### config.mk
export PLATFORM = asap7
export DESIGN_NAME = memory_lsu_stage
export DESIGN_NICKNAME = d
export VERILOG_FILES = /design/src/rtl/memory_lsu_stage.sv
export SDC_FILE = /design/constraint.sdc
export NUM_CORES = 1
export LEC_CHECK = 0
export ABC_AREA = 1
export ABC_CLOCK_PERIOD_IN_PS = 431
export CAP_MARGIN = 10
export CORE_AREA = 1.5 1.5 11.3 21.1
export CORNER = BC
export CTS_BUF_LIST = BUFx4_ASAP7_75t_R BUFx8_ASAP7_75t_R
export CTS_CLUSTER_SIZE = 8
export DETAILED_ROUTE_END_ITERATION = 8
export DIE_AREA = 0 0 12.8 22.6
export DONT_BUFFER_PORTS = 1
export GPL_ROUTABILITY_DRIVEN = 0
export GPL_TIMING_DRIVEN = 1
export SYNTH_ARGS = -nofsm -noshare
export SYNTH_HDL_FRONTEND = slang
export SYNTH_SLANG_ARGS = --single-unit
### constraint.sdc
# times in ps, capacitances in fF
create_clock -name clk_i -period 431 [get_ports clk_i]
set_input_delay 129.3 -clock clk_i [delete_from_list [all_inputs] [get_ports clk_i]]
set_output_delay 129.3 -clock clk_i [all_outputs]
set_load 5 [all_outputs]
### src/rtl/memory_lsu_stage.sv
`default_nettype none
// ============================================================================
// memory_lsu_stage : pipeline MEM stage with req/ready data port, store lane
//                    alignment, load extraction and the MEM/WB register.
// Optional: MISALIGN_TRAP_EN adds misaligned-access suppression + misalign_o.
// Revision: 1.0
// ============================================================================
module memory_lsu_stage #(
  parameter int XLEN           = 32,
  parameter int TIMEOUT_CYCLES = 255
) (
  input  logic            clk_i,
  input  logic            rst_i,
  input  logic            mem_write_m_i,
  input  logic [1:0]      result_src_m_i,
  input  logic            reg_write_m_i,
  input  logic [1:0]      data_memory_size_m_i,
  input  logic            data_memory_sign_m_i,
  input  logic [XLEN-1:0] alu_result_m_i,
  input  logic [XLEN-1:0] write_data_m_i,
  input  logic [XLEN-1:0] pc_plus4_m_i,
  input  logic [4:0]      rd_m_i,
  output logic            dmem_req_o,
  output logic            dmem_we_o,
  output logic [XLEN-1:0] dmem_addr_o,
  output logic [3:0]      dmem_be_o,
  output logic [XLEN-1:0] dmem_wdata_o,
  input  logic            dmem_ready_i,
  input  logic [XLEN-1:0] dmem_rdata_i,
  output logic            stall_m_o,
  output logic            reg_write_w_o,
  output logic [1:0]      result_src_w_o,
  output logic [4:0]      rd_w_o,
  output logic [XLEN-1:0] read_data_w_o,
  output logic [XLEN-1:0] alu_result_w_o,
  output logic [XLEN-1:0] pc_plus4_w_o,
  output logic            dmem_timeout_o
`ifdef MISALIGN_TRAP_EN
  ,
  output logic            misalign_o
`endif
);

  typedef enum logic [0:0] {
    IDLE = 1'b0,
    WAIT = 1'b1
  } state_t;

  localparam logic [7:0] c_wait_last = 8'(TIMEOUT_CYCLES - 1);

  state_t            r_state;
  state_t            w_state_nxt;
  logic [7:0]        r_wait_cnt;
  logic [7:0]        w_wait_cnt_nxt;
  logic              w_is_load;
  logic              w_access;
  logic              w_misalign;
  logic              w_issue;
  logic              w_req;
  logic              w_timeout_hit;
  logic              w_stall;
  logic [3:0]        w_be;
  logic [XLEN-1:0]   w_wdata;
  logic [XLEN-1:0]   w_rdata_eff;
  logic [7:0]        w_byte;
  logic [15:0]       w_half;
  logic              w_sext;
  logic [XLEN-1:0]   w_load_data;

  assign w_is_load = (result_src_m_i == 2'b01);
  assign w_access  = mem_write_m_i | w_is_load;

`ifdef MISALIGN_TRAP_EN
  always_comb begin
    w_misalign = 1'b0;
    if (w_access) begin
      if (data_memory_size_m_i == 2'b01) begin
        w_misalign = alu_result_m_i[0];
      end else if (data_memory_size_m_i[1]) begin
        w_misalign = (alu_result_m_i[1:0] != 2'b00);
      end
    end
  end
`else
  assign w_misalign = 1'b0;
`endif

  assign w_issue = w_access & ~w_misalign;
  // Reset gates the request combinationally so it drops before the clock edge.
  assign w_req   = ~rst_i & (w_issue | (r_state == WAIT));
  assign w_stall = w_req & ~dmem_ready_i & ~w_timeout_hit;

  always_ff @(posedge clk_i or posedge rst_i) begin
    if (rst_i) begin
      r_state    <= IDLE;
      r_wait_cnt <= '0;
    end else begin
      r_state    <= w_state_nxt;
      r_wait_cnt <= w_wait_cnt_nxt;
    end
  end

  always_comb begin
    w_state_nxt    = r_state;
    w_wait_cnt_nxt = r_wait_cnt;
    w_timeout_hit  = 1'b0;
    case (r_state)
      IDLE: begin
        w_wait_cnt_nxt = '0;
        if (w_req && !dmem_ready_i) begin
          w_state_nxt = WAIT;
        end
      end
      WAIT: begin
        if (dmem_ready_i) begin
          w_state_nxt    = IDLE;
          w_wait_cnt_nxt = '0;
        end else if (r_wait_cnt == c_wait_last) begin
          w_timeout_hit  = 1'b1;
          w_state_nxt    = IDLE;
          w_wait_cnt_nxt = '0;
        end else begin
          w_wait_cnt_nxt = r_wait_cnt + 8'd1;
        end
      end
      default: begin
        w_state_nxt    = IDLE;
        w_wait_cnt_nxt = '0;
      end
    endcase
  end

  always_comb begin
    w_be    = 4'b1111;
    w_wdata = write_data_m_i;
    case (data_memory_size_m_i)
      2'b00: begin
        w_be    = 4'b0001 << alu_result_m_i[1:0];
        w_wdata = {4{write_data_m_i[7:0]}};
      end
      2'b01: begin
        w_be    = 4'b0011 << {alu_result_m_i[1], 1'b0};
        w_wdata = {2{write_data_m_i[15:0]}};
      end
      default: begin
        w_be    = 4'b1111;
        w_wdata = write_data_m_i;
      end
    endcase
  end

  assign dmem_req_o   = w_req;
  assign dmem_we_o    = mem_write_m_i;
  assign dmem_addr_o  = {alu_result_m_i[XLEN-1:2], 2'b00};
  assign dmem_be_o    = w_be;
  assign dmem_wdata_o = w_wdata;
  assign stall_m_o    = w_stall;

  // An abandoned access completes with an all-zero word.
  assign w_rdata_eff = w_timeout_hit ? '0 : dmem_rdata_i;
  assign w_sext      = ~data_memory_sign_m_i;

  always_comb begin
    w_byte = w_rdata_eff[7:0];
    case (alu_result_m_i[1:0])
      2'b00:   w_byte = w_rdata_eff[7:0];
      2'b01:   w_byte = w_rdata_eff[15:8];
      2'b10:   w_byte = w_rdata_eff[23:16];
      default: w_byte = w_rdata_eff[31:24];
    endcase
  end

  assign w_half = alu_result_m_i[1] ? w_rdata_eff[31:16] : w_rdata_eff[15:0];

  always_comb begin
    w_load_data = w_rdata_eff;
    case (data_memory_size_m_i)
      2'b00:   w_load_data = {{(XLEN-8){w_sext & w_byte[7]}}, w_byte};
      2'b01:   w_load_data = {{(XLEN-16){w_sext & w_half[15]}}, w_half};
      default: w_load_data = w_rdata_eff;
    endcase
  end

  // While stalled the register captures a bubble so rd is written exactly once.
  always_ff @(posedge clk_i or posedge rst_i) begin
    if (rst_i) begin
      reg_write_w_o  <= 1'b0;
      result_src_w_o <= '0;
      rd_w_o         <= '0;
      read_data_w_o  <= '0;
      alu_result_w_o <= '0;
      pc_plus4_w_o   <= '0;
      dmem_timeout_o <= 1'b0;
    end else begin
      reg_write_w_o  <= reg_write_m_i & ~w_stall & ~w_misalign;
      result_src_w_o <= result_src_m_i;
      rd_w_o         <= rd_m_i;
      read_data_w_o  <= (w_is_load && w_issue) ? w_load_data : '0;
      alu_result_w_o <= alu_result_m_i;
      pc_plus4_w_o   <= pc_plus4_m_i;
      dmem_timeout_o <= w_timeout_hit;
    end
  end

`ifdef MISALIGN_TRAP_EN
  always_ff @(posedge clk_i or posedge rst_i) begin
    if (rst_i) begin
      misalign_o <= 1'b0;
    end else begin
      misalign_o <= w_misalign;
    end
  end
`endif

endmodule
`default_nettype wire

* Word level (Yosys, flattened, before mapping)
Index checks and enable logic that the tools add are counted.
** Storage, ports and cells
- Memories :: 0
- ROM bits :: 0
- Bits in latches :: 0
- Input bits :: 143
- Output and inout port bits :: 176
- Bits in registers :: 114
- RAM bits :: 0
- Logic and storage cells :: 53
** Operators by class
- Div/mod/pow operators :: 0
- Muxes and demuxes :: 17
- Reduce and logical (&&, ||, !) cells :: 5
- Bitwise logic cells :: 14
- Equal/unequal tests :: 5
- Magnitude comparators :: 0
- Add/subtract/negate cells :: 1
- Shift-type cells :: 2
- Multipliers :: 0
** Operators by type and width (count)
- case mux 32 bit (2 select lines) :: 2
- two-way mux 32 bit :: 2
- case mux 8 bit (3 select lines) :: 1
- two-way mux 16 bit :: 1
- two-way mux 8 bit :: 2
- case mux 8 bit (2 select lines) :: 1
- adder 8 x 1 -> 8 bit, second input constant :: 1
- == test 8 bit, second input constant :: 1
- case mux 4 bit (2 select lines) :: 1
- bitwise AND 1 bit :: 6
- == test 2 x 1 -> 1 bit, second input constant :: 3
- two-way mux 1 bit :: 6
- NOT 1 bit :: 6
- logical NOT 2 bit :: 2
- << shifter 1 x 2 -> 4 bit, first input constant :: 1
- << shifter 2 x 2 -> 4 bit, first input constant :: 1
- == test 2 bit, second input constant :: 1
- logical AND 1 bit :: 2
- bitwise OR 1 bit :: 2
- case mux 1 bit (2 select lines) :: 1
- logical NOT 1 bit :: 1

* Longest topological paths before layout
Gate-level depths: netlist (run 1).
- Depth after elaboration :: 9
- Mapped depth :: 10
- Mapped depth without buffers :: 9

* Worst setup path after synthesis (run 1)
No wires, ideal clock.
- Kind :: input-to-output
- Start point :: in result_src_m_i[0]
- End point :: out stall_m_o
- Stages on the path :: 6
- Required time :: 301.7 ps
- Path buffers :: 0
- Slack :: 39.9 ps
- Arrival time :: 261.8 ps
- Path through :: INVx1 > NOR2x1 > INVx1 > AOI21x1 > AND2x2 > AND2x2
** On the way
- Word-level cells in the longest chain between the ends :: 6
** Ends and longest elaborated chain
- start: declaration :: line 15 : input logic [1:0] result_src_m_i,
- == test 2 x 1 -> 1 bit :: line 70 : assign w_is_load = (result_src_m_i == 2'b01);
- bitwise OR 1 bit :: line 71 : assign w_access = mem_write_m_i | w_is_load;
- bitwise OR 1 bit :: line 90 : assign w_req = ~rst_i & (w_issue | (r_state == WAIT));
- bitwise AND 1 bit :: line 90
- net dmem_req_o :: line 23 : output logic dmem_req_o,
- bitwise AND 1 bit (2 in series) :: line 91 : assign w_stall = w_req & ~dmem_ready_i & ~w_timeout_hit;
- end: declaration :: line 30 : output logic stall_m_o,
The timed path passes the listed nets, and every way through them passes these cells.

* Final worst setup path (run 1)
- Start point :: in data_memory_size_m_i[0]
- End point :: out dmem_be_o[2]
** On the way
- Word-level cells in the longest chain between the ends :: 2
- Elaborated cells on any way between the ends :: 3
- Those cells by class :: 1 x eq/ne; 1 x mux; 1 x reduce/logical
** Ends and longest elaborated chain
- start: declaration :: line 17 : input logic [1:0] data_memory_size_m_i,
- == test 2 x 1 -> 1 bit or logical NOT 2 bit (tied branches) :: line 136 : case (data_memory_size_m_i)
- case mux 4 bit (2 select lines) (*) :: line 136
- end: declaration :: line 26 : output logic [3:0] dmem_be_o,
Mark *: on every way between the ends. The rest lies on a longest branch, timed or not.

==> impl_metrics.json, run 1 <==
{
  "p_int_w": 0.000529,
  "p_comb_share_pct": 15.3,
  "ys_seq_area_share_pct": 58.1,
  "cp.arrival_ps": 228,
  "maxCapViolCount": 0,
  "antenna_cells_inserted": 0,
  "rsz0062_at_grt": "no",
  "criticalPathCategory": "in2out",
  "required_ps": 302,
  "powerDensity_nw_per_um2": 9570,
  "route.detailed.drc": 0,
  "dieWidth_um": 12.8,
  "drtIter0Drc": 92,
  "p_sw_share_pct": 34.8,
  "n_fill_cell": 984,
  "initial_core_util_pct": 39.2,
  "timing.final.crit_share_pct": 82.8,
  "irDropWorstVdd_uv": 3680,
  "setup_violations": 0,
  "wl_per_cell_um": 2.52,
  "min_period_ps": 357,
  "end_kind": "output pin",
  "post_cts_resized": 0,
  "yosysUniqueCellTypes": 30,
  "clkSlewWorstSetupHoldPaths_ps": 13,
  "ys_warn_count": 1,
  "whs_ps": 43.8,
  "critPathLaunchType": "input port",
  "dieArea_um2": 289,
  "power_switching_w": 0.000282,
  "slew-limit-headroom_pct": 45.8,
  "cts_buffer_depth": 2,
  "vias_per_cell": 6.15,
  "antenna_left": 0,
  "drtPass1Iterations": 4,
  "status": "finished, final reports clean",
  "io_pins": 319,
  "dieHeight_um": 22.6,
  "area_growth_syn_to_layout_pct": 13.9,
  "grt_pass1_vias": 4506,
  "finalSetupTns_ps": 0,
  "syn_inst": 508,
  "clkPwrFrac_pct": 46.1,
  "vias": 4631,
  "layout-drive-gt1-share_pct": 14.8,
  "worst_pin_slew_ps": 173,
  "ys_seq_elements": 114,
  "crit_fanout": 9,
  "r2r_cells": 9,
  "numCtsBuffers": 17,
  "utilization_pct": 44.6,
  "leakagePower_nw": 33.2,
  "worstHoldPathCells": 1,
  "netlist_area_um2": 74.4,
  "skew_ps": 5.01,
  "placed_cell_area_um2": 80.3,
  "placementRows": 72,
  "cts_setup_buffers": 0,
  "cts_tree": "done",
  "final_cell_mix": "INVx1 (133), DFFASRHQNx1 (114), TIEHIx1 (114), NAND2x1 (32), AND2x2 (29)",
  "overflow": 0,
  "cts_root_buf": "BUFx4",
  "hold_violations": 0,
  "clkLatencyLatePin_ps": 58,
  "clock_sinks": 114,
  "grt_pass1_wl_mm": 2.73,
  "routed_wirelength_mm": 1.90,
  "grt_max_degree": 52,
  "post-dp-hpwl_mm": 1.66,
  "final_area_um2": 84.7,
  "portBuffers": 0,
  "grtUsageTotal_pct": 7.85,
  "hold_buffers": 0,
  "max_freq_mhz": 2800,
  "final_common_cell": "INVx1",
  "fin_nets": 739,
  "pwr-share-seq_pct": 38.6,
  "htreeDepth": 4,
  "coreArea_um2": 190,
  "slew_viol_final": 0,
  "hp-class": "reg2reg",
  "syn_area_per_cell_um2": 0.146
}
-- final timing paths --
kind	from	end	slack, ps
worst max-delay path	data_memory_size_m_i[0]	dmem_be_o[2]	74
worst min-delay path	r_state	r_state	44
worst max register to register	r_wait_cnt[0]	read_data_w_o[25]	158
worst min register to register	r_state	r_state	44
max in group asynchronous	rst_i	alu_result_w_o[24]	246
min in group asynchronous	rst_i	reg_write_w_o	92
-- power groups by stage --
stage | clock [W] | combinational (W) | sequential (W)
finish | 0.000373 | 0.000124 | 0.000313
global placement | 0 | 0.000124 | 0.000319
floorplan | 0 | 0.000136 | 0.000320
detailed placement | 0 | 0.000125 | 0.000319
global route | 0.000392 | 0.000130 | 0.000314
CTS | 0.000379 | 0.000125 | 0.000313
-- cells by family (layout without fill, tap and decap cells) --
group	Yosys count	count (layout)	synth area share, %
xor gates and xnor gates	1	1	0.216
buffers and inverters	188	175	13.4
and+or+nand+nor	109	109	14.0
other	2	116	0.118
DFF	114	114	58.1
AOI/OAI and AO/OA	94	94	14.1
-- flip-flops by register name, indices dropped and copies added, names as in the netlist --
name / flops
rd_w_o: 5
reg_write_w_o: 1
r_state: 1
result_src_w_o: 2
pc_plus4_w_o: 32
dmem_timeout_o: 1
read_data_w_o: 32
r_wait_cnt: 8
alu_result_w_o: 32
-- per-layer routing --
| layer | share of wire (%) | routed length (µm) | up-vias | track usage [%] |
|---|---|---|---|---|
| M1 | - | - | 1566 | - |
| M2 | 26 | 495 | 2433 | 12.1 |
| M3 | 48 | 905 | 456 | 15.9 |
| M4 | 18 | 332 | 174 | 6.41 |
| M5 | 8.5 | 161 | 2 | 4.34 |
| M6 | 0 | 0 | 0 | 0 |
| M7 | 0 | 0 | - | 0 |
-- layout make-up --
class,instances,area [µm²],share of cell area (%)
Clock buffer,17,2.90,3.42
Clock inverter,15,1.53,1.81
Inverter,137,6.07,7.16
Multi-Input combinational cell,204,21.1,24.9
Sequential cell,114,43.2,51.0
Tap cell,144,4.20,4.96
Tie cell,116,5.07,5.99
Timing Repair Buffer,6,0.642,0.757
-- critical path, cell delays in order --
cell	delay (ps)
INVx2	9
NOR2x1	28
NAND2x1	16
AO21x1	23
NAND2x1	22
-- per-stage QoR --
| step | cells | worst slack (ps) | total power (W) |
|---|---|---|---|
| after floorplan | 622 | 39.9 | 0.000457 |
| after global routing | 753 | 71.9 | 0.000835 |
| after CTS | 753 | 75.5 | 0.000818 |
| after detailed placement | 721 | 75.5 | 0.000445 |
| after global placement | 721 | 77.5 | 0.000444 |
| final | 753 | 74.0 | 0.000811 |
-- synth_stat cells --
cell | count | area [µm²]
XNOR2x2 | 1 | 0.160
BUFx12f | 1 | 0.262
OAI22x1 | 1 | 0.146
AOI21x1 | 12 | 1.40
INVx2 | 2 | 0.117
BUFx2 | 49 | 3.57
NAND2x1 | 32 | 2.80
NOR2x1 | 18 | 1.57
INVx1 | 134 | 5.86
OR4x1 | 1 | 0.102
AND4x1 | 1 | 0.102
NOR3x2 | 1 | 0.292
NOR2x2 | 3 | 0.437
AO21x1 | 25 | 2.19
OAI21x1 | 22 | 2.57
TIELOx1 | 1 | 0.0437
AO32x1 | 7 | 0.816
INVx3 | 1 | 0.0729
OA22x2 | 1 | 0.146
TIEHIx1 | 1 | 0.0437
AND3x1 | 16 | 1.40
AND2x2 | 29 | 2.54
AO221x1 | 8 | 1.17
BUFx4f | 1 | 0.117
NAND2x2 | 3 | 0.437
AND5x1 | 1 | 0.117
OA21x2 | 10 | 1.02
AO22x1 | 8 | 1.05
DFFASRHQNx1 | 114 | 43.2
NOR3x1 | 4 | 0.642
No activity file was read; power rests on OpenSTA's default activity.
==> inputs of run 2 (changes only) <==
--- a/config.mk
+++ b/config.mk
@@ -5,15 +5,15 @@
 export SDC_FILE = /design/constraint.sdc
 export NUM_CORES = 1
 export LEC_CHECK = 0
-export ABC_AREA = 1
-export ABC_CLOCK_PERIOD_IN_PS = 431
+export ABC_AREA = 0
+export ABC_CLOCK_PERIOD_IN_PS = 290
 export CAP_MARGIN = 10
-export CORE_AREA = 1.5 1.5 11.3 21.1
+export CORE_AREA = 1.5 1.5 11.1 20.7
 export CORNER = BC
 export CTS_BUF_LIST = BUFx4_ASAP7_75t_R BUFx8_ASAP7_75t_R
 export CTS_CLUSTER_SIZE = 8
 export DETAILED_ROUTE_END_ITERATION = 8
-export DIE_AREA = 0 0 12.8 22.6
+export DIE_AREA = 0 0 12.6 22.2
 export DONT_BUFFER_PORTS = 1
 export GPL_ROUTABILITY_DRIVEN = 0
 export GPL_TIMING_DRIVEN = 1
==> constraint.sdc (replaced) <==
# times in ps, capacitances in fF
create_clock -name clk_i -period 290 [get_ports clk_i]
set_input_delay 87 -clock clk_i [delete_from_list [all_inputs] [get_ports clk_i]]
set_output_delay 87 -clock clk_i [all_outputs]
set_load 5 [all_outputs]
==> run 2 against run 1 <==
- wire length grew 1.9%
- sequential power grew 49%
- clock skew shrank 0.39 ps
- clock power grew 52%
- setup slack lost 68 ps
- area after synthesis shrank 4.3%
- sequential share of layout area grew 2.1 points
- count of clock-buffer cells in the layout grew 1
- first-iteration DRC count shrank 11%
- cell count shrank 4.9%
==> impl_metrics.json, run 2 <==
{
  "overflow": 0,
  "setup_violations": 0,
  "ys_warn_count": 1,
  "wl_per_cell_um": 2.70,
  "crit_fanout": 4,
  "crit_chain": "OR4x1, OR5x1, AND2x4",
  "vias_per_cell": 6.22,
  "hold_violations": 0,
  "portBuffers": 0,
  "antenna_cells_inserted": 0,
  "irDropWorstVdd_uv": 5970,
  "skew_ps": 4.62,
  "cts_root_buf": "BUFx4",
  "yosys-top-cells-area": "DFFASRHQNx1 (61%), INVx1 (7.2%), AO21x1 (6.5%)",
  "synth_ff_type": "DFFASRHQNx1",
  "placementRows": 70,
  "final_cell_mix": "INVx1 (117), DFFASRHQNx1 (114), TIEHIx1 (114), AO21x1 (53), AND2x2 (48)",
  "status": "finished, final reports clean",
  "critPathLaunchType": "register",
  "htreeDepth": 4,
  "netlist_area_um2": 71.2,
  "finalSetupTns_ps": 0,
  "area_growth_syn_to_layout_pct": 14.2,
  "synthAdderAreaFrac_pct": 0,
  "m3_length_um": 913,
  "yosysUniqueCellTypes": 29,
  "criticalPathCategory": "reg2out",
  "required_ps": 203,
  "cts_buffer_depth": 2,
  "ys_seq_area_share_pct": 60.7,
  "drtPass1Iterations": 4,
  "clock_sinks": 114,
  "wl_m2_um": 468,
  "numCtsBuffers": 17,
  "cts_tree": "done",
  "powerDensity_nw_per_um2": 14900,
  "synth_comb_area_leader": "compound AO/OA/AOI/OAI gates",
  "clkLatencyLatePin_ps": 58,
  "synth-async-reset-ratio_pct": 100,
  "hold_buffers": 0,
  "dieWidth_um": 12.6,
  "rsz0062_at_grt": "yes",
  "fin_nets": 706,
  "leakagePower_nw": 32.9,
  "reg_top3": "alu_result_w_o x32, pc_plus4_w_o x32, read_data_w_o x32",
  "dieArea_um2": 280,
  "utilization_pct": 45.0,
  "initial_core_util_pct": 39.4,
  "syn_inst": 479,
  "synth-xor-area-share_pct": 0.451,
  "hp-class": "in2async",
  "wl_m4_um": 354,
  "final_common_cell": "INVx1",
  "post-dp-hpwl_mm": 1.62,
  "dieHeight_um": 22.2,
  "grtUsageTotal_pct": 8.10,
  "dp_worst_setup_slack_ps": 28.0,
  "routed_wirelength_mm": 1.93,
  "synth_most_common_cell": "INVx1",
  "grt_pass1_vias": 4373,
  "worst_pin_slew_ps": 150,
  "min_period_ps": 284,
  "cp.arrival_ps": 197,
  "ys_top_cells_by_count": "INVx1 (118), DFFASRHQNx1 (114), AO21x1 (53), BUFx2 (52), AND2x2 (49)",
  "slew-limit-headroom_pct": 53.2,
  "antenna_left": 0,
  "clkSlewWorstSetupHoldPaths_ps": 13,
  "rrSetupSlack_ps": 61,
  "maxCapViolCount": 0,
  "route.detailed.drc": 0,
  "syn_area_per_cell_um2": 0.149,
  "ys_seq_elements": 114,
  "synth_area_leader_cell": "DFFASRHQNx1",
  "synth_compound_area_share_pct": 14.2,
  "dp_cells": 682,
  "n_fill_cell": 929,
  "grt_max_degree": 59,
  "vias": 4452,
  "cp_slowest_stage_delay_ps": 52,
  "layout-drive-gt1-share_pct": 22.2,
  "layoutNonFillerInstCount": 716,
  "io_pins": 319,
  "slew_viol_final": 0,
  "grt_pass1_wl_mm": 2.72,
  "worst_path_max_delay_cell": "DFFASRHQNx1",
  "coreArea_um2": 181,
  "timing.final.crit_share_pct": 97.8,
  "synth-simple-area-share_pct": 11.4,
  "drtIter0Drc": 82,
  "synth_top_area_share_pct": 60.7,
  "layout_setup_ws_ps": 6.36,
  "max_freq_mhz": 3530,
  "end_kind": "output pin"
}
## run 2: cells by family (layout without fill, tap and decap cells)
logic type,Yosys count,after routing
buffers and inverters,174,157
flip-flops,114,114
AO/OA/AOI/OAI,96,96
AND/OR/NAND/NOR,91,91
other,2,116
XOR/XNOR,2,2
## run 2: final timing paths
| check | from | endpoint | depth (start not counted) |
|---|---|---|---|
| min | rst_i | rd_w_o[2] | 1 |
| max | r_wait_cnt[2] | stall_m_o | 3 |
| min in group clk_i | pc_plus4_m_i[26] | pc_plus4_w_o[26] | 0 |
| max in group asynchronous | rst_i | read_data_w_o[1] | 2 |
| min reg2reg | r_wait_cnt[6] | r_wait_cnt[6] | 2 |
| max reg2reg | r_wait_cnt[2] | read_data_w_o[27] | 5 |
## run 2: routing by layer
layer	global-route usage, %	share of wire (%)	vias to the layer above
M1	-	-	1498
M2	11.9	24	2297
M3	16.5	47	481
M4	6.75	18	174
M5	5.07	10	2
M6	0	0	0
M7	0	0	-
## run 2: critical path, delay by kind of cell, from the launching register on
kind,cells,cell delay (ps)
DFF,1,52
and+or+nand+nor,3,86
## run 2: repair_timing
item,CTS,global route
setup buffers,2,0
pin swaps,0,3
setup endpoints to repair,1,1
resized for setup,1,0
## run 2: layout make-up
cell class,count,area (µm²),share of cell area [%]
tie cells,116,5.07,6.24
well taps,140,4.08,5.02
multi-input cells,189,18.6,22.9
clock inverters,14,1.50,1.85
clock buffers,18,3.00,3.69
repair buffers,7,0.612,0.753
flip-flops and latches,114,43.2,53.2
inverters,118,5.22,6.42
## run 2: stage by stage
step | area (µm²) | total power, W | hold slack, ps
2_1_floorplan | 76.2 | 0.000674 | 47.9
6_report | 81.3 | 0.00121 | 13.7
3_3_place_gp | 76.6 | 0.000654 | 51.1
3_5_place_dp | 76.6 | 0.000655 | 50.8
5_1_grt | 81.3 | 0.00125 | 9.72
4_1_cts | 81.3 | 0.00122 | 11.1
## run 2: report_power, final
| group | total [W] | switching (W) | internal [W] |
|---|---|---|---|
| clock | 0.000568 | 0.000270 | 0.000298 |
| combinational | 0.000179 | 0.000131 | 0.0000481 |
| sequential | 0.000465 | 0.00000955 | 0.000456 |
| total | 0.00121 | 0.000411 | 0.000802 |
